**src/rtl/stream_mux_pkg.sv**
```systemverilog
// rtl/stream_mux_pkg.sv - shared constants and helpers for stream_mux_rr
// Purpose: mode encodings and a width helper shared by the mux, its interface and arbiter.
package stream_mux_pkg;

  localparam logic MODE_FIXED = 1'b0;
  localparam logic MODE_RR    = 1'b1;

  // Channel-index width; never zero so a 1-channel build still has a legal vector.
  function automatic int clog2_min1(input int n);
    int w;
    w = $clog2(n);
    return (w < 1) ? 1 : w;
  endfunction

endpackage

```
**src/rtl/stream_mux_rr_if.sv**
```systemverilog
// rtl/stream_mux_rr_if.sv - handshake bundle between producers, the mux and the consumer
// Purpose: groups mode/sel, per-channel input streams and the output stream.
// Ports (slave = mux view): in mode, sel, in_valid, in_data, out_ready;
//                           out in_ready, out_valid, out_data, out_ch.
interface stream_mux_rr_if
  import stream_mux_pkg::*;
#(
  parameter int N_CH   = 4,
  parameter int DATA_W = 8
);
  localparam int SEL_W = clog2_min1(N_CH);

  logic                     mode;
  logic [SEL_W-1:0]         sel;
  logic [N_CH-1:0]          in_valid;
  logic [N_CH*DATA_W-1:0]   in_data;
  logic [N_CH-1:0]          in_ready;
  logic                     out_valid;
  logic [DATA_W-1:0]        out_data;
  logic [SEL_W-1:0]         out_ch;
  logic                     out_ready;

  modport master (
    output mode, sel, in_valid, in_data, out_ready,
    input  in_ready, out_valid, out_data, out_ch
  );

  modport slave (
    input  mode, sel, in_valid, in_data, out_ready,
    output in_ready, out_valid, out_data, out_ch
  );
endinterface

```
**src/rtl/stream_mux_rr_arbiter.sv**
```systemverilog
// rtl/stream_mux_rr_arbiter.sv - combinational rotating-priority arbiter
// Purpose: grant the first requester at or after ptr, wrapping modulo N_CH.
// Ports: req (requests), ptr (highest-priority index) -> gnt_idx, gnt_vld.
module rr_arbiter
  import stream_mux_pkg::*;
#(
  parameter  int N_CH  = 4,
  localparam int SEL_W = clog2_min1(N_CH)
) (
  input  logic [N_CH-1:0]  req,
  input  logic [SEL_W-1:0] ptr,
  output logic [SEL_W-1:0] gnt_idx,
  output logic             gnt_vld
);

  logic [2*N_CH-1:0] dbl;
  logic [N_CH-1:0]   rot;
  logic [SEL_W:0]    off;
  logic [SEL_W:0]    sum;

  always_comb begin
    // Rotate so that bit 0 of rot is the request at ptr.
    dbl = {req, req} >> ptr;
    rot = dbl[N_CH-1:0];
    off = '0;
    gnt_vld = 1'b0;
    // Walk downward so the smallest offset is the one left standing.
    for (int k = N_CH - 1; k >= 0; k--) begin
      if (rot[k]) begin
        off     = (SEL_W+1)'(k);
        gnt_vld = 1'b1;
      end
    end
    sum = {1'b0, ptr} + off;
    if (sum >= (SEL_W+1)'(N_CH)) begin
      sum = sum - (SEL_W+1)'(N_CH);
    end
    gnt_idx = sum[SEL_W-1:0];
  end

endmodule

```
**src/rtl/stream_mux_rr.sv**
```systemverilog
// rtl/stream_mux_rr.sv - N-channel stream mux with fixed-select and round-robin modes
// Purpose: picks one valid input stream per cycle into a single registered output.
// Ports: clk, rst_n (sync, active low); bus (slave): mode, sel, in_valid, in_data,
//        in_ready, out_valid, out_data, out_ch, out_ready.
module stream_mux_rr
  import stream_mux_pkg::*;
#(
  parameter int N_CH   = 4,
  parameter int DATA_W = 8
) (
  input logic            clk,
  input logic            rst_n,
  stream_mux_rr_if.slave bus
);
  localparam int SEL_W = clog2_min1(N_CH);

  logic [SEL_W-1:0]  rr_ptr;
  logic [SEL_W-1:0]  rr_gnt;
  logic              rr_vld;
  logic              fix_vld;
  logic [SEL_W-1:0]  gnt;
  logic              gnt_vld;
  logic              load_en;
  logic [DATA_W-1:0] gnt_data;
  logic              out_valid_q;
  logic [DATA_W-1:0] out_data_q;
  logic [SEL_W-1:0]  out_ch_q;

  rr_arbiter #(.N_CH(N_CH)) u_arb (
    .req     (bus.in_valid),
    .ptr     (rr_ptr),
    .gnt_idx (rr_gnt),
    .gnt_vld (rr_vld)
  );

  // Output register can refill in the same cycle it drains.
  assign load_en = !out_valid_q || bus.out_ready;

  always_comb begin
    // sel values past N_CH-1 match no channel and therefore never grant.
    fix_vld = 1'b0;
    for (int i = 0; i < N_CH; i++) begin
      if (bus.sel == SEL_W'(i) && bus.in_valid[i]) fix_vld = 1'b1;
    end
    if (bus.mode == MODE_RR) begin
      gnt     = rr_gnt;
      gnt_vld = rr_vld;
    end else begin
      gnt     = bus.sel;
      gnt_vld = fix_vld;
    end
  end

  always_comb begin
    bus.in_ready = '0;
    gnt_data     = '0;
    for (int i = 0; i < N_CH; i++) begin
      if (gnt == SEL_W'(i)) begin
        bus.in_ready[i] = rst_n && load_en && gnt_vld;
        gnt_data        = bus.in_data[i*DATA_W +: DATA_W];
      end
    end
  end

  always_ff @(posedge clk) begin
    if (!rst_n) begin
      out_valid_q <= 1'b0;
      out_data_q  <= '0;
      out_ch_q    <= '0;
      rr_ptr      <= '0;
    end else if (load_en) begin
      if (gnt_vld) begin
        out_valid_q <= 1'b1;
        out_data_q  <= gnt_data;
        out_ch_q    <= gnt;
        if (bus.mode == MODE_RR) begin
          rr_ptr <= (gnt == SEL_W'(N_CH - 1)) ? '0 : gnt + SEL_W'(1);
        end
      end else begin
        out_valid_q <= 1'b0;
      end
    end
  end

  assign bus.out_valid = out_valid_q;
  assign bus.out_data  = out_data_q;
  assign bus.out_ch    = out_ch_q;

endmodule
```
**src/flat_wrapper.sv**
```systemverilog
// flat-port wrapper written by rule: the top's interface ports become plain ports
module stream_mux_rr_flat import stream_mux_pkg::*;
#(
  parameter int N_CH   = 4,
  parameter int DATA_W = 8
)
  (clk, rst_n, bus_mode, bus_sel, bus_in_valid, bus_in_data, bus_out_ready, bus_in_ready, bus_out_valid, bus_out_data, bus_out_ch);
  stream_mux_rr_if #(.N_CH(N_CH), .DATA_W(DATA_W)) bus_i ();
  input logic clk;
  input logic rst_n;
  input wire logic [$bits(bus_i.mode)-1:0] bus_mode;
  input wire logic [$bits(bus_i.sel)-1:0] bus_sel;
  input wire logic [$bits(bus_i.in_valid)-1:0] bus_in_valid;
  input wire logic [$bits(bus_i.in_data)-1:0] bus_in_data;
  input wire logic [$bits(bus_i.out_ready)-1:0] bus_out_ready;
  output wire logic [$bits(bus_i.in_ready)-1:0] bus_in_ready;
  output wire logic [$bits(bus_i.out_valid)-1:0] bus_out_valid;
  output wire logic [$bits(bus_i.out_data)-1:0] bus_out_data;
  output wire logic [$bits(bus_i.out_ch)-1:0] bus_out_ch;
  assign bus_i.mode = bus_mode;
  assign bus_i.sel = bus_sel;
  assign bus_i.in_valid = bus_in_valid;
  assign bus_i.in_data = bus_in_data;
  assign bus_i.out_ready = bus_out_ready;
  assign bus_in_ready = bus_i.in_ready;
  assign bus_out_valid = bus_i.out_valid;
  assign bus_out_data = bus_i.out_data;
  assign bus_out_ch = bus_i.out_ch;
  stream_mux_rr #(.N_CH(N_CH), .DATA_W(DATA_W)) u_core (.clk(clk), .rst_n(rst_n), .bus(bus_i));
endmodule
```
**config.mk**
```make
export PLATFORM = ihp-sg13g2
export DESIGN_NAME = stream_mux_rr_flat
export DESIGN_NICKNAME = d
export VERILOG_FILES = /design/src/rtl/stream_mux_pkg.sv /design/src/rtl/stream_mux_rr_if.sv /design/src/rtl/stream_mux_rr_arbiter.sv /design/src/rtl/stream_mux_rr.sv /design/src/flat_wrapper.sv
export SDC_FILE = /design/constraint.sdc
export NUM_CORES = 1
export LEC_CHECK = 0
export ABC_AREA = 1
export BUFFER_PORTS_ARGS = -buffer_cell sg13g2_buf_2
export CELL_PAD_IN_SITES_DETAIL_PLACEMENT = 0
export CELL_PAD_IN_SITES_GLOBAL_PLACEMENT = 1
export CORE_ASPECT_RATIO = 0.9
export CORE_MARGIN = 20
export CORE_UTILIZATION = 30
export DETAILED_ROUTE_END_ITERATION = 6
export PLACE_DENSITY = 0.74
export SYNTH_ARGS = -nofsm -noshare
export SYNTH_HDL_FRONTEND = slang
export SYNTH_SLANG_ARGS = --single-unit
```
**constraint.sdc**
```tcl
create_clock -name clk -period 1.8 [get_ports clk]
set_clock_uncertainty 0.2 [all_clocks]
set_input_delay 0.09 -clock clk [delete_from_list [all_inputs] [get_ports clk]]
set_output_delay 0.09 -clock clk [all_outputs]
set_load 0.01 [all_outputs]
```
**Yosys cells after proc, flatten, opt, wreduce, memory -nomap -nowiden**

Index checks and enable logic that the tools add are counted.

- Word-level logic and storage cells: 52
- Output and inout bits: 15
- Register bits: 13
- Latch bits: 0
- ROM bits: 0
- Memories kept: 0
- Memory bits (writable): 0

- Shift-type cells: 1
- Reductions and logical operators: 12
- Bitwise gates (word level): 0
- Div/mod/pow operators: 0
- Add/subtract/negate cells: 3
- Equal/unequal tests: 6
- Mux-type cells: 25
- Multiply operators: 0
- Magnitude comparators: 1

Operator list:

| kind | count |
|---|---|
| 2-to-1 mux 8 bit | 4 |
| 2-to-1 mux 1 bit | 14 |
| 2-to-1 mux 3 bit | 3 |
| == test 2 bit (second input constant) | 4 |
| 2-to-1 mux 2 bit | 4 |
| right shift 8 x 2 -> 4 bit | 1 |
| logical AND 1 bit | 6 |
| == test 2 x 1 -> 1 bit (second input constant) | 2 |
| logical NOT 2 bit | 2 |
| adder 2 x 3 -> 3 bit | 1 |
| >= comparator 3 bit (second input constant) | 1 |
| AND reduction 3 bit | 1 |
| adder 2 x 1 -> 2 bit (second input constant) | 1 |
| AND reduction 2 bit | 1 |
| subtractor 2 x 1 -> 2 bit (second input constant) | 1 |
| logical NOT 1 bit | 1 |
| logical OR 1 bit | 1 |

**Depth between registers and ports, before layout**

Gate-level depths: netlist (run 1).

- Depth after elaboration: 14
- Gate-level depth with buffers: 17

**Modules after synthesis**

From an unflattened synthesis (run 1), not the netlist that was laid out.

- Cells, all modules: 213
- Area, all modules: 2277.1 µm²

Modules (own cells, without submodules):

| module | times used | area an instance (µm²) | cells each |
|---|---|---|---|
| stream_mux_rr | 1 | 1845.2 | 163 |
| rr_arbiter | 1 | 431.8 | 50 |

**Least setup slack after synthesis (run 1)**

Ideal clock, no wire load.

- Path type: register to register
- Start point: register u_core.rr_ptr[0]
- End point: register u_core.out_data_q[1], in the netlist u_core.bus.out_data[1]
- Stages on the path, launching flop included: 16
- Data required time: 1.482 ns
- Path slack: 0.147 ns
- Data arrival time: 1.335 ns
- Clock period less this slack: 1.653 ns
- Path buffers: 1
- Path through: dfrbpq_1 > nand2_2 > nand2_2 > nand2_1 > nand2_2 > nand2b_2 > nand3_1 > inv_2 > nand2_2 > nand3_1 > buf_4 > nand3_1 > nor2b_1 > nor2_1 > nor2b_1 > nor2b_2

- Longest elaborated chain between the ends: 14
- Elaborated cells on any way between the ends: 24
- Those cells by class: add/sub (2); order compare (1); eq/ne (3); shift (1); mux (15); reduce/logical (2)

Ends and longest elaborated chain:

| element | line | source |
|---|---|---|
| start, declared | stream_mux_rr.sv:17 | `logic [SEL_W-1:0] rr_ptr;` |
| start signal, assigned | stream_mux_rr.sv:77 | `rr_ptr <= (gnt == SEL_W'(N_CH - 1)) ? '0 : gnt + SEL_W'(1);` |
| right shift 8 x 2 -> 4 bit | stream_mux_rr_arbiter.sv:23 | `dbl = {req, req} >> ptr;` |
| 2-to-1 mux 2 bit | stream_mux_rr_arbiter.sv:29 | `if (rot[k]) begin` |
| 2-to-1 mux 3 bit (3 in series) | stream_mux_rr_arbiter.sv:29 |  |
| adder 2 x 3 -> 3 bit | stream_mux_rr_arbiter.sv:34 | `sum = {1'b0, ptr} + off;` |
| >= comparator 3 bit / subtractor 2 x 1 -> 2 bit (equally long branches) | stream_mux_rr_arbiter.sv:35, stream_mux_rr_arbiter.sv:36 |  |
| 2-to-1 mux 2 bit | stream_mux_rr_arbiter.sv:35 | `if (sum >= (SEL_W+1)'(N_CH)) begin` |
| 2-to-1 mux 2 bit | stream_mux_rr.sv:45 | `if (bus.mode == MODE_RR) begin` |
| logical NOT 2 bit | stream_mux_rr.sv:58 | `if (gnt == SEL_W'(i)) begin` |
| 2-to-1 mux 8 bit (4 in series) | stream_mux_rr.sv:58 |  |
| end signal, assigned | stream_mux_rr.sv:74 | `out_data_q <= gnt_data;` |
| end, declared | stream_mux_rr.sv:26 | `logic [DATA_W-1:0] out_data_q;` |

Several ways; a longest one is shown, not always the timed one.
A chain may end at the register's enable or synchronous reset.

**Worst setup path after layout (run 1)**

- Start point: register u_core.rr_ptr[0]
- End point: output port bus_in_ready[3]

- Longest elaborated chain between the ends: 11
- Elaborated cells on any way between the ends: 18
- Those cells by class: add/sub (2); order compare (1); eq/ne (1); shift (1); mux (12); reduce/logical (1)

Ends and longest elaborated chain:

| element | line | source |
|---|---|---|
| right shift 8 x 2 -> 4 bit | stream_mux_rr_arbiter.sv:23 |  |
| 2-to-1 mux 2 bit | stream_mux_rr_arbiter.sv:29 |  |
| 2-to-1 mux 3 bit (3 in series) | stream_mux_rr_arbiter.sv:29 |  |
| adder 2 x 3 -> 3 bit | stream_mux_rr_arbiter.sv:34 |  |
| >= comparator 3 bit / subtractor 2 x 1 -> 2 bit (equally long branches) | stream_mux_rr_arbiter.sv:35, stream_mux_rr_arbiter.sv:36 |  |
| 2-to-1 mux 2 bit | stream_mux_rr_arbiter.sv:35 |  |
| 2-to-1 mux 2 bit | stream_mux_rr.sv:45 |  |
| == test 2 bit | stream_mux_rr.sv:58 |  |
| 2-to-1 mux 1 bit * | stream_mux_rr.sv:58 |  |
| end, declared | flat_wrapper.sv:16 | `output wire logic [$bits(bus_i.in_ready)-1:0] bus_in_ready;` |

Every way passes the cells marked *; elsewhere a longest branch is shown, timed or not.

==> results of run 1 <==
## worst reg2reg max path, stage delays in order (launching register included)
cell and delay, ns:
sg13g2_dfrbpq_2 0.25, sg13g2_nand2_1 0.09, sg13g2_nand2_2 0.07, sg13g2_nand2_2 0.04
sg13g2_nand2_2 0.07, sg13g2_nor2_2 0.10, sg13g2_nand3_1 0.11, sg13g2_nand2_2 0.07
sg13g2_nand2_2 0.05, sg13g2_nand3_1 0.05, sg13g2_buf_2 0.10, sg13g2_nand2_1 0.15
sg13g2_nand3_1 0.08, sg13g2_nand3_1 0.11, sg13g2_nor2b_1 0.10, sg13g2_nor2b_2 0.04
## logic make-up after synthesis
kind of cell           Yosys count  synth area share
AOI/OAI and AO/OA               19            0.0737
and+or+nand+nor                142             0.555
DFF                             13             0.272
other                            1           0.00310
buffers and inverters           26            0.0962
## cell usage in the layout, fill, tap and decap left out, drive strengths merged
cell         count
a21oi           15
and2             1
buf            104
dfrbpq          13
dlygate4sd3      8
inv             18
nand2           49
nand2b           4
nand3           31
nand4           16
nor2            10
nor2b           29
nor3             1
nor4             1
o21ai            4
tiehi           13
## sequential cells by signal, indices dropped and copies added (netlist names)
signal                cells
u_core.bus.out_data       8
u_core.bus.out_valid      1
u_core.bus.out_ch         2
u_core.rr_ptr             2
## routing by layer
layer   share of wire  track usage  vias up
Metal1              -            -      902
Metal2           0.56        0.146      720
Metal3           0.42       0.0883       26
Metal4          0.016            0        0
Metal5              0            0        -
## what timing repair did
item,CTS,global route
gates resized for setup,11,22
endpoints found under the setup margin,13,13
setup buffers,11,13
pin swaps,3,13
hold endpoints to repair,9,0
hold buffers,8,0
## power breakdown
| part | internal [mW] | total (mW) | switching (mW) |
|---|---|---|---|
| logic | 0.252 | 0.521 | 0.268 |
| registers | 0.444 | 0.466 | 0.0221 |
| clock network | 0.0637 | 0.144 | 0.0797 |
## layout make-up
| class | count | area, um2 | area share |
|---|---|---|---|
| timing repair buffer | 109 | 1020 | 0.293 |
| sequential | 13 | 640 | 0.184 |
| multi-input combinational | 161 | 1550 | 0.445 |
| inverter | 17 | 131 | 0.0374 |
| clock buffer | 3 | 43.5 | 0.0125 |
| tie | 13 | 94.3 | 0.0270 |
| clock inverter | 1 | 5.44 | 0.00156 |
## metrics by stage
stage / instance area [um2] / worst slack [ns] / power [mW] / hold slack [ns] / setup TNS (ns)
detailed placement: 3050 / -0.0651 / 0.903 / 0.0851 / -0.392
global placement: 3040 / -0.0497 / 0.902 / 0.0823 / -0.198
finish: 3490 / -0.0118 / 1.13 / -0.000894 / -0.0118
CTS: 3350 / 0.00121 / 1.09 / 0.000325 / 0
floorplan: 2430 / 0.147 / 0.752 / -0.0229 / 0
global route: 3490 / -0.164 / 1.20 / 0.00776 / -1.25
## final timing paths
kind / startpoint / cells after the start / to
hold / removal: bus_in_data[21] / 5 / u_core.bus.out_data[5]
setup reg to reg: u_core.rr_ptr[0] / 15 / u_core.bus.out_data[7]
setup / recovery: u_core.rr_ptr[0] / 14 / bus_in_ready[3]
hold reg to reg: u_core.bus.out_ch[1] / 2 / u_core.bus.out_ch[1]
==> impl_results.html, run 1 <==
<table>
<tr><th>Metric</th><th>Value</th></tr>
<tr><th colspan="2">Power and ir drop</th></tr>
<tr><td>Pwr/cell area</td><td>about 320 mW/mm2</td></tr>
<tr><td>LEAKAGE</td><td>260 nW</td></tr>
<tr><td>Largest voltage drop on the vdd net</td><td>2650 uV</td></tr>
<tr><th colspan="2">Logic synthesis</th></tr>
<tr><td>Yosys top cell area share</td><td>0.272</td></tr>
<tr><td>Count of unique library cells instantiated by Yosys</td><td>25</td></tr>
<tr><td>Synth Register Bits</td><td>13</td></tr>
<tr><td>Largest cells by area after synthesis</td><td>sg13g2_dfrbpq_1 (27%), sg13g2_nand3_1 (12%), sg13g2_nand2_1 (11%)</td></tr>
<tr><td>Post-synthesis instance area</td><td>around 0.0023 mm2</td></tr>
<tr><td>Per-instance average area after synthesis</td><td>around 12 um2</td></tr>
<tr><td>Warning count from the yosys run</td><td>1</td></tr>
<tr><td>Most frequently used cell type in the post-synthesis netlist</td><td>sg13g2_nand2_1</td></tr>
<tr><td>Leading area contributor after synthesis</td><td>sg13g2_dfrbpq_1</td></tr>
<tr><td>Most common library cells after synthesis</td><td>sg13g2_nand2_1 (35), sg13g2_nand3_1 (31), sg13g2_nor2b_1 (25), sg13g2_nand4_1 (16), sg13g2_a21oi_1 (15)</td></tr>
<tr><td>Most used DFF post-synth</td><td>sg13g2_dfrbpq_1</td></tr>
<tr><td>Synth Instances</td><td>approximately 200</td></tr>
<tr><td>Sequential cell area fraction in the yosys report</td><td>0.272</td></tr>
<tr><th colspan="2">Status</th></tr>
<tr><td>Outcome</td><td>complete, but fails checks</td></tr>
<tr><td>Violated checks</td><td>hold timing, setup timing</td></tr>
<tr><th colspan="2">Floorplanning</th></tr>
<tr><td>Inserted tap cell count</td><td>0</td></tr>
<tr><td>Overall die height</td><td>about 120 um</td></tr>
<tr><td>Cell Rows</td><td>21</td></tr>
<tr><td>IO Count</td><td>57</td></tr>
<tr><td>Total core area</td><td>around 0.0074 mm2</td></tr>
<tr><td>Total die area</td><td>between 0.015 and 0.02 mm2</td></tr>
<tr><td>Initial Utilization</td><td>0.318</td></tr>
<tr><td>Die Wd</td><td>~130 um</td></tr>
<tr><th colspan="2">STA</th></tr>
<tr><td>Setup ws final</td><td>-0.0118 ns</td></tr>
<tr><td>Number of max-fanout violations in the final report</td><td>0</td></tr>
<tr><td>Slew at the pin closest to its max-slew limit</td><td>just under 0.2 ns</td></tr>
<tr><td>Post-route clock period utilization</td><td>1.01</td></tr>
<tr><td>Clock period minus worst slack</td><td>1.81 ns</td></tr>
<tr><td>Worst hold slack</td><td>-0.000894 ns</td></tr>
<tr><td>Unrepaired setup endpoints after global routing</td><td>yes</td></tr>
<tr><td>Final setup violation count</td><td>1</td></tr>
<tr><td>Number of hold violations in the final report</td><td>1</td></tr>
<tr><td>Achievable frequency</td><td>around 550 MHz</td></tr>
<tr><td>Final max-slew violation count</td><td>0</td></tr>
<tr><td>Max-Slew Margin vs Limit</td><td>0.923</td></tr>
<tr><th colspan="2">Worst setup path</th></tr>
<tr><td>Slowest cell on the critical path</td><td>sg13g2_dfrbpq_2</td></tr>
<tr><td>Delay of the slowest cell on the worst path</td><td>roughly 0.25 ns</td></tr>
<tr><td>Dominant delay contributor by cell family on the critical path</td><td>simple AND/OR/NAND/NOR gates</td></tr>
<tr><td>Critical Path Start Type</td><td>flip-flop</td></tr>
<tr><td>Number of buffer and inverter stages on the critical path</td><td>3</td></tr>
<tr><td>Most repeated library cell on the critical path</td><td>sg13g2_nand2_2</td></tr>
<tr><td>Max Fanout on Critical Path</td><td>7</td></tr>
<tr><td>Arrival time of the worst setup path</td><td>between 1.5 and 2 ns</td></tr>
<tr><td>Req. time, crit path</td><td>approximately 1.5 ns</td></tr>
<tr><td>Critical path start-end classification</td><td>reg -&gt; out</td></tr>
<tr><td>Type of destination of the critical path</td><td>output pin</td></tr>
<tr><td>Slack of the worst reg-to-reg path</td><td>about 0.020 ns</td></tr>
<tr><td>Cells along the critical path</td><td>nand2_1 &gt; nand2_2 &gt; nand2_2 &gt; nand2_2 &gt; nor2_2 &gt; nand3_1 &gt; nand2_2 &gt; nand2_2 &gt; nand3_1 &gt; buf_2 &gt; nand3_1 &gt; buf_2 &gt; nor2b_2 &gt; buf_2</td></tr>
<tr><th colspan="2">Layout</th></tr>
<tr><td>Number of inserted filler cells in the final layout</td><td>around 480</td></tr>
<tr><td>Post-layout utilization of the core</td><td>0.474</td></tr>
<tr><td>Fraction of final layout cells sized beyond drive strength 1</td><td>0.388</td></tr>
<tr><td>Non-filler instance count after layout</td><td>between 300 and 400</td></tr>
<tr><td>Final net count</td><td>360</td></tr>
<tr><td>Area growth from synthesis to layout</td><td>49.2%</td></tr>
<tr><td>Antenna fix cells</td><td>0</td></tr>
<tr><th colspan="2">Routing</th></tr>
<tr><td>Sum of routed wire segments on Metal2</td><td>between 3 and 4 mm</td></tr>
<tr><td>DR DRC count</td><td>0</td></tr>
<tr><td>Post-detailed-route wirelength per cell</td><td>approximately 22 um</td></tr>
<tr><td>Mean number of vias per cell</td><td>just over 5</td></tr>
<tr><td>Metal3 Routed Length</td><td>roughly 2.9 mm</td></tr>
<tr><td>Number of vias after detailed routing</td><td>around 1,600</td></tr>
<tr><td>Post-route antenna net violation count</td><td>0</td></tr>
<tr><td>Drt total wl</td><td>~6.8 mm</td></tr>
<tr><td>WL Metal4</td><td>approximately 110 um</td></tr>
<tr><td>Pre-antenna DRT Iters</td><td>4</td></tr>
<tr><td>First DRT Iteration DRCs</td><td>59</td></tr>
<tr><th colspan="2">Placement</th></tr>
<tr><td>Dpl cells</td><td>about 290</td></tr>
<tr><td>Buffers on Ports</td><td>56</td></tr>
<tr><td>Detailed placement HPWL</td><td>about 5.3 mm</td></tr>
<tr><td>Final Wtd Congestion</td><td>between 0.5 and 0.6</td></tr>
<tr><th colspan="2">Clocking</th></tr>
<tr><td>Number of clock buffers inserted by TritonCTS</td><td>3</td></tr>
<tr><td>Clock transition time at the flip-flop clock pins of the worst setup and hold paths</td><td>0.07 ns</td></tr>
<tr><td>TritonCTS clock tree</td><td>built</td></tr>
<tr><td>Clock latency on the worst-skew pair</td><td>between 0.15 and 0.2 ns</td></tr>
<tr><td>Root buffer selected by CTS</td><td>sg13g2_buf_4</td></tr>
<tr><td>Htree depth</td><td>1</td></tr>
<tr><td>Number of sinks on the clock net</td><td>13</td></tr>
<tr><td>Maximum count of clock buffers along a single path</td><td>2</td></tr>
<tr><th colspan="2">GRT</th></tr>
<tr><td>GRT Total Usage</td><td>0.0569</td></tr>
<tr><td>Global-route wire length before repair</td><td>10.6 mm</td></tr>
<tr><td>Largest net degree at the start of global routing</td><td>9</td></tr>
<tr><td>Number of global-route vias before repair</td><td>1,742</td></tr>
<tr><td>Initial antenna violation count</td><td>0</td></tr>
<tr><td>GRT overflow</td><td>0</td></tr>
<tr><th colspan="2">Min path</th></tr>
<tr><td>Min-delay worst type</td><td>in -&gt; reg</td></tr>
<tr><th colspan="2">Run</th></tr>
<tr><td>Max-cap viol count</td><td>0</td></tr>
</table>
Note: power is estimated with default switching activity, not from simulation.
==> run 2, diff against run 1 <==
- MAX_ROUTING_LAYER: not set -> Metal4
- PLACE_DENSITY: 0.74 -> 0.72
- SETUP_SLACK_MARGIN: not set -> 0.5
- clock period: 1.8 -> 2.33 ns (I/O delays scaled with it)
==> run 2 against run 1 <==
  * The run now ends clean
  * Design area shrank 3.6%
  * Via count shrank 5.8%
  * Worst setup slack gained 0.49 ns
  * Clock power shrank 28%
  * Combinational power shrank 25%
  * Critical path type unchanged
  * Largest cell class unchanged
  * Highest routed layer unchanged
==> impl_results.html, run 2 (synthesized netlist as in run 1, its figures left out) <==
<table>
<tr><th>Metric</th><th>Value</th></tr>
<tr><th colspan="2">Floorplanning</th></tr>
<tr><td>Total die area</td><td>0.0165 mm2 (unchanged)</td></tr>
<tr><td>Inserted tap cell count</td><td>0 (unchanged)</td></tr>
<tr><td>Die Wd</td><td>133 um (unchanged)</td></tr>
<tr><td>IO Count</td><td>57 (unchanged)</td></tr>
<tr><td>Overall die height</td><td>124 um (unchanged)</td></tr>
<tr><td>Total core area</td><td>0.00735 mm2 (unchanged)</td></tr>
<tr><td>Initial Utilization</td><td>0.318 (unchanged)</td></tr>
<tr><td>Cell Rows</td><td>21 (unchanged)</td></tr>
<tr><th colspan="2">Worst setup path</th></tr>
<tr><td>Req. time, crit path</td><td>2.01 ns (was 1.51 ns)</td></tr>
<tr><td>Type of destination of the critical path</td><td>output pin (unchanged)</td></tr>
<tr><td>Critical path start-end classification</td><td>reg -&gt; out (unchanged)</td></tr>
<tr><td>Arrival time of the worst setup path</td><td>1.54 ns (was 1.52 ns)</td></tr>
<tr><td>Max Fanout on Critical Path</td><td>6 (was 7)</td></tr>
<tr><td>Critical Path Start Type</td><td>flip-flop (unchanged)</td></tr>
<tr><td>Crit Reg-Reg Startpoint</td><td>u_core.rr_ptr[0] (unchanged)</td></tr>
<tr><td>Path depth of the worst reg2reg path</td><td>17 (was 15)</td></tr>
<tr><td>Slack of the worst reg-to-reg path</td><td>0.53 ns (was 0.02 ns)</td></tr>
<tr><td>Worst flop-to-flop path endpoint</td><td>u_core.bus.out_data[5] (was u_core.bus.out_data[7])</td></tr>
<tr><th colspan="2">Power and ir drop</th></tr>
<tr><td>LEAKAGE</td><td>266 nW (was 260 nW)</td></tr>
<tr><td>Part of the total power dissipated in the clock network</td><td>0.122 (was 0.127)</td></tr>
<tr><td>Part of the power in registers</td><td>0.419 (was 0.412)</td></tr>
<tr><td>Fraction of power consumed by combinational cells</td><td>0.458 (was 0.461)</td></tr>
<tr><td>Final total power</td><td>0.851 mW (was 1.13 mW)</td></tr>
<tr><td>Net switching share of the total power</td><td>0.326 (was 0.328)</td></tr>
<tr><td>Pwr/cell area</td><td>253 mW/mm2 (was 324 mW/mm2)</td></tr>
<tr><td>Power dissipated by switching net loads</td><td>0.277 mW (was 0.370 mW)</td></tr>
<tr><td>Largest voltage drop on the vdd net</td><td>5970 uV (was 2650 uV)</td></tr>
<tr><td>Internal power</td><td>0.573 mW (was 0.760 mW)</td></tr>
<tr><th colspan="2">GRT</th></tr>
<tr><td>GRT Total Usage</td><td>0.0758 (was 0.0569)</td></tr>
<tr><td>Initial antenna violation count</td><td>0 (unchanged)</td></tr>
<tr><td>GRT overflow</td><td>0 (unchanged)</td></tr>
<tr><td>Global-route wire length before repair</td><td>10.1 mm (was 10.6 mm)</td></tr>
<tr><td>Number of global-route vias before repair</td><td>1,666 (was 1,742)</td></tr>
<tr><td>Largest net degree at the start of global routing</td><td>9 (unchanged)</td></tr>
<tr><th colspan="2">Routing</th></tr>
<tr><td>Drt total wl</td><td>6.59 mm (was 6.84 mm)</td></tr>
<tr><td>Number of vias after detailed routing</td><td>1,553 (was 1,648)</td></tr>
<tr><td>Mean number of vias per cell</td><td>5.01 (was 5.20)</td></tr>
<tr><td>Pre-antenna DRT Iters</td><td>4 (unchanged)</td></tr>
<tr><td>First DRT Iteration DRCs</td><td>68 (was 59)</td></tr>
<tr><td>Post-route antenna net violation count</td><td>0 (unchanged)</td></tr>
<tr><td>DR DRC count</td><td>0 (unchanged)</td></tr>
<tr><td>Post-detailed-route wirelength per cell</td><td>21.2 um (was 21.6 um)</td></tr>
<tr><th colspan="2">STA</th></tr>
<tr><td>Number of hold violations in the final report</td><td>0 (was 1)</td></tr>
<tr><td>Clock period minus worst slack</td><td>between 1.5 and 2 ns</td></tr>
<tr><td>Final setup violation count</td><td>0 (was 1)</td></tr>
<tr><td>Unrepaired setup endpoints after global routing</td><td>yes (unchanged)</td></tr>
<tr><td>Achievable frequency</td><td>around 540 MHz</td></tr>
<tr><td>Post-route clock period utilization</td><td>0.796</td></tr>
<tr><td>Number of max-fanout violations in the final report</td><td>0 (unchanged)</td></tr>
<tr><td>Final max-slew violation count</td><td>0 (unchanged)</td></tr>
<tr><td>Total negative slack</td><td>0 ns (was -0.0118 ns)</td></tr>
<tr><td>Worst hold slack</td><td>0.0181 ns (was -0.000894 ns)</td></tr>
<tr><td>Slew at the pin closest to its max-slew limit</td><td>0.197 ns (was 0.193 ns)</td></tr>
<tr><td>Max-Slew Margin vs Limit</td><td>0.921 (was 0.923)</td></tr>
<tr><th colspan="2">Placement</th></tr>
<tr><td>Buffers on Ports</td><td>56 (unchanged)</td></tr>
<tr><td>Instance area after placement</td><td>0.00292 mm2 (was 0.00305 mm2)</td></tr>
<tr><td>Final Wtd Congestion</td><td>0.656 (was 0.530)</td></tr>
<tr><td>Detailed placement HPWL</td><td>5.29 mm (was 5.33 mm)</td></tr>
<tr><th colspan="2">Layout</th></tr>
<tr><td>Footprint of the multi-input gates</td><td>0.00156 mm2 (was 0.00155 mm2)</td></tr>
<tr><td>Final net count</td><td>353 (was 360)</td></tr>
<tr><td>Flip-flop count of the largest register, all copies and words added</td><td>8 (unchanged)</td></tr>
<tr><td>Area taken by flip-flops and latches</td><td>640 um2 (unchanged)</td></tr>
<tr><td>Fraction of final layout cells sized beyond drive strength 1</td><td>0.390 (was 0.388)</td></tr>
<tr><td>Most common cell after layout, fill and taps aside</td><td>sg13g2_buf_2 (unchanged)</td></tr>
<tr><td>Number of inserted filler cells in the final layout</td><td>480 (was 476)</td></tr>
<tr><td>Top library cells by usage in the layout, fill and taps aside</td><td>sg13g2_buf_2 (64), sg13g2_buf_1 (34), sg13g2_nand2_2 (31), sg13g2_nand3_1 (31), sg13g2_nor2b_1 (21) (was sg13g2_buf_2 (67), sg13g2_nand3_1 (31), sg13g2_buf_1 (30))</td></tr>
<tr><td>Area growth from synthesis to layout</td><td>43.8% (was 49.2%)</td></tr>
<tr><td>Summed area of non-filler cells in the final layout</td><td>0.00336 mm2 (was 0.00349 mm2)</td></tr>
<tr><td>Antenna fix cells</td><td>0 (unchanged)</td></tr>
<tr><td>Post-layout utilization of the core</td><td>0.457 (was 0.474)</td></tr>
<tr><th colspan="2">Min path</th></tr>
<tr><td>Min-delay worst type</td><td>in -&gt; reg (unchanged)</td></tr>
<tr><td>Beginning of the worst hold path</td><td>bus_in_data[26] (was bus_in_data[21])</td></tr>
<tr><td>Number of stages on the worst hold path</td><td>5 (unchanged)</td></tr>
<tr><td>End point of the worst hold path</td><td>u_core.bus.out_data[2] (was u_core.bus.out_data[5])</td></tr>
<tr><th colspan="2">Clocking</th></tr>
<tr><td>Number of sinks on the clock net</td><td>13 (unchanged)</td></tr>
<tr><td>Clock transition time at the flip-flop clock pins of the worst setup and hold paths</td><td>0.06 ns (was 0.07 ns)</td></tr>
<tr><td>TritonCTS clock tree</td><td>built (unchanged)</td></tr>
<tr><td>Htree depth</td><td>1 (unchanged)</td></tr>
<tr><td>Root buffer selected by CTS</td><td>sg13g2_buf_4 (unchanged)</td></tr>
<tr><td>Maximum count of clock buffers along a single path</td><td>2 (unchanged)</td></tr>
<tr><td>Clock latency on the worst-skew pair</td><td>0.18 ns (was 0.19 ns)</td></tr>
<tr><td>Number of clock buffers inserted by TritonCTS</td><td>3 (unchanged)</td></tr>
<tr><th colspan="2">Run</th></tr>
<tr><td>Max-cap viol count</td><td>0 (unchanged)</td></tr>
<tr><th colspan="2">Status</th></tr>
<tr><td>Outcome</td><td>complete, no violations (was complete, but fails checks)</td></tr>
</table>
## run 2: changes by cell type in the layout (fill, tap and decap cells not counted), sizes merged
cell / change
dlygate4sd3: -6
buf: -1
## run 2: worst max path at each step
| stage | slack [ns] | from | end | cells after the start |
|---|---|---|---|---|
| after global routing | 0.34 | u_core.rr_ptr[0] | bus_in_ready[0] | 15 |
| after detailed placement | 0.31 | u_core.rr_ptr[1] | u_core.bus.out_data[1] | 13 |
| after floorplan | 0.65 | u_core.rr_ptr[0] | bus_in_ready[0] | 12 |
| after CTS | 0.49 | u_core.rr_ptr[0] | bus_in_ready[0] | 15 |
| final | 0.48 | u_core.rr_ptr[0] | bus_in_ready[0] | 14 |
| after global placement | 0.34 | u_core.rr_ptr[1] | u_core.bus.out_data[6] | 13 |
## run 2: what timing repair did
item | 4_1_cts | 5_1_grt
cloned | 0 | 0
gates resized for setup | 7 | 24
setup buffers | 15 | 18
pin swaps | 5 | 15
hold buffers | 2 | 0
endpoints found under the setup margin | 14 | 14
endpoints found under the hold margin | 5 | 0
## run 2: metal layers
| metal | part of all wire | global-route usage | vias to the layer above | wire [um] |
|---|---|---|---|---|
| Metal5 | 0 | - | - | 0 |
| Metal4 | 0.013 | 0 | 0 | 88 |
| Metal3 | 0.44 | 0.0907 | 20 | 2890 |
| Metal2 | 0.55 | 0.132 | 652 | 3610 |
| Metal1 | - | - | 881 | - |
## run 2: cell type report
class | instances | area share
sequential | 13 | 0.191
clock inverter | 1 | 0.00162
multi-input combinational | 161 | 0.465
inverter | 17 | 0.0378
timing repair buffer | 102 | 0.264
clock buffer | 3 | 0.0130
tie | 13 | 0.0281
## run 2: through the flow
step | setup WS [ns] | instances
3_3_place_gp | 0.345 | 271
5_1_grt | 0.340 | 310
6_report | 0.476 | 310
2_1_floorplan | 0.654 | 213
3_5_place_dp | 0.313 | 271
4_1_cts | 0.494 | 292
## run 2: power by group through the flow
stage               clock (mW)  combinational, mW  sequential (mW)
floorplan                    0              0.217            0.364
global placement             0              0.313            0.363
detailed placement           0              0.311            0.363
CTS                      0.109              0.342            0.356
global route             0.115              0.431            0.359
finish                   0.104              0.390            0.357
## run 2: critical path: stages (launching register included)
cell	delay, ns
sg13g2_dfrbpq_2	0.27
sg13g2_inv_8	0.05
sg13g2_nand2_2	0.04
sg13g2_nand2_1	0.06
sg13g2_nand2_2	0.04
sg13g2_nand2_2	0.06
sg13g2_nor2_2	0.11
sg13g2_nand3_1	0.13
sg13g2_nand2_2	0.06
sg13g2_nand2_1	0.06
sg13g2_nand3_1	0.07
sg13g2_buf_2	0.10
sg13g2_nand2_2	0.08
sg13g2_nor4_2	0.10
sg13g2_buf_2	0.12
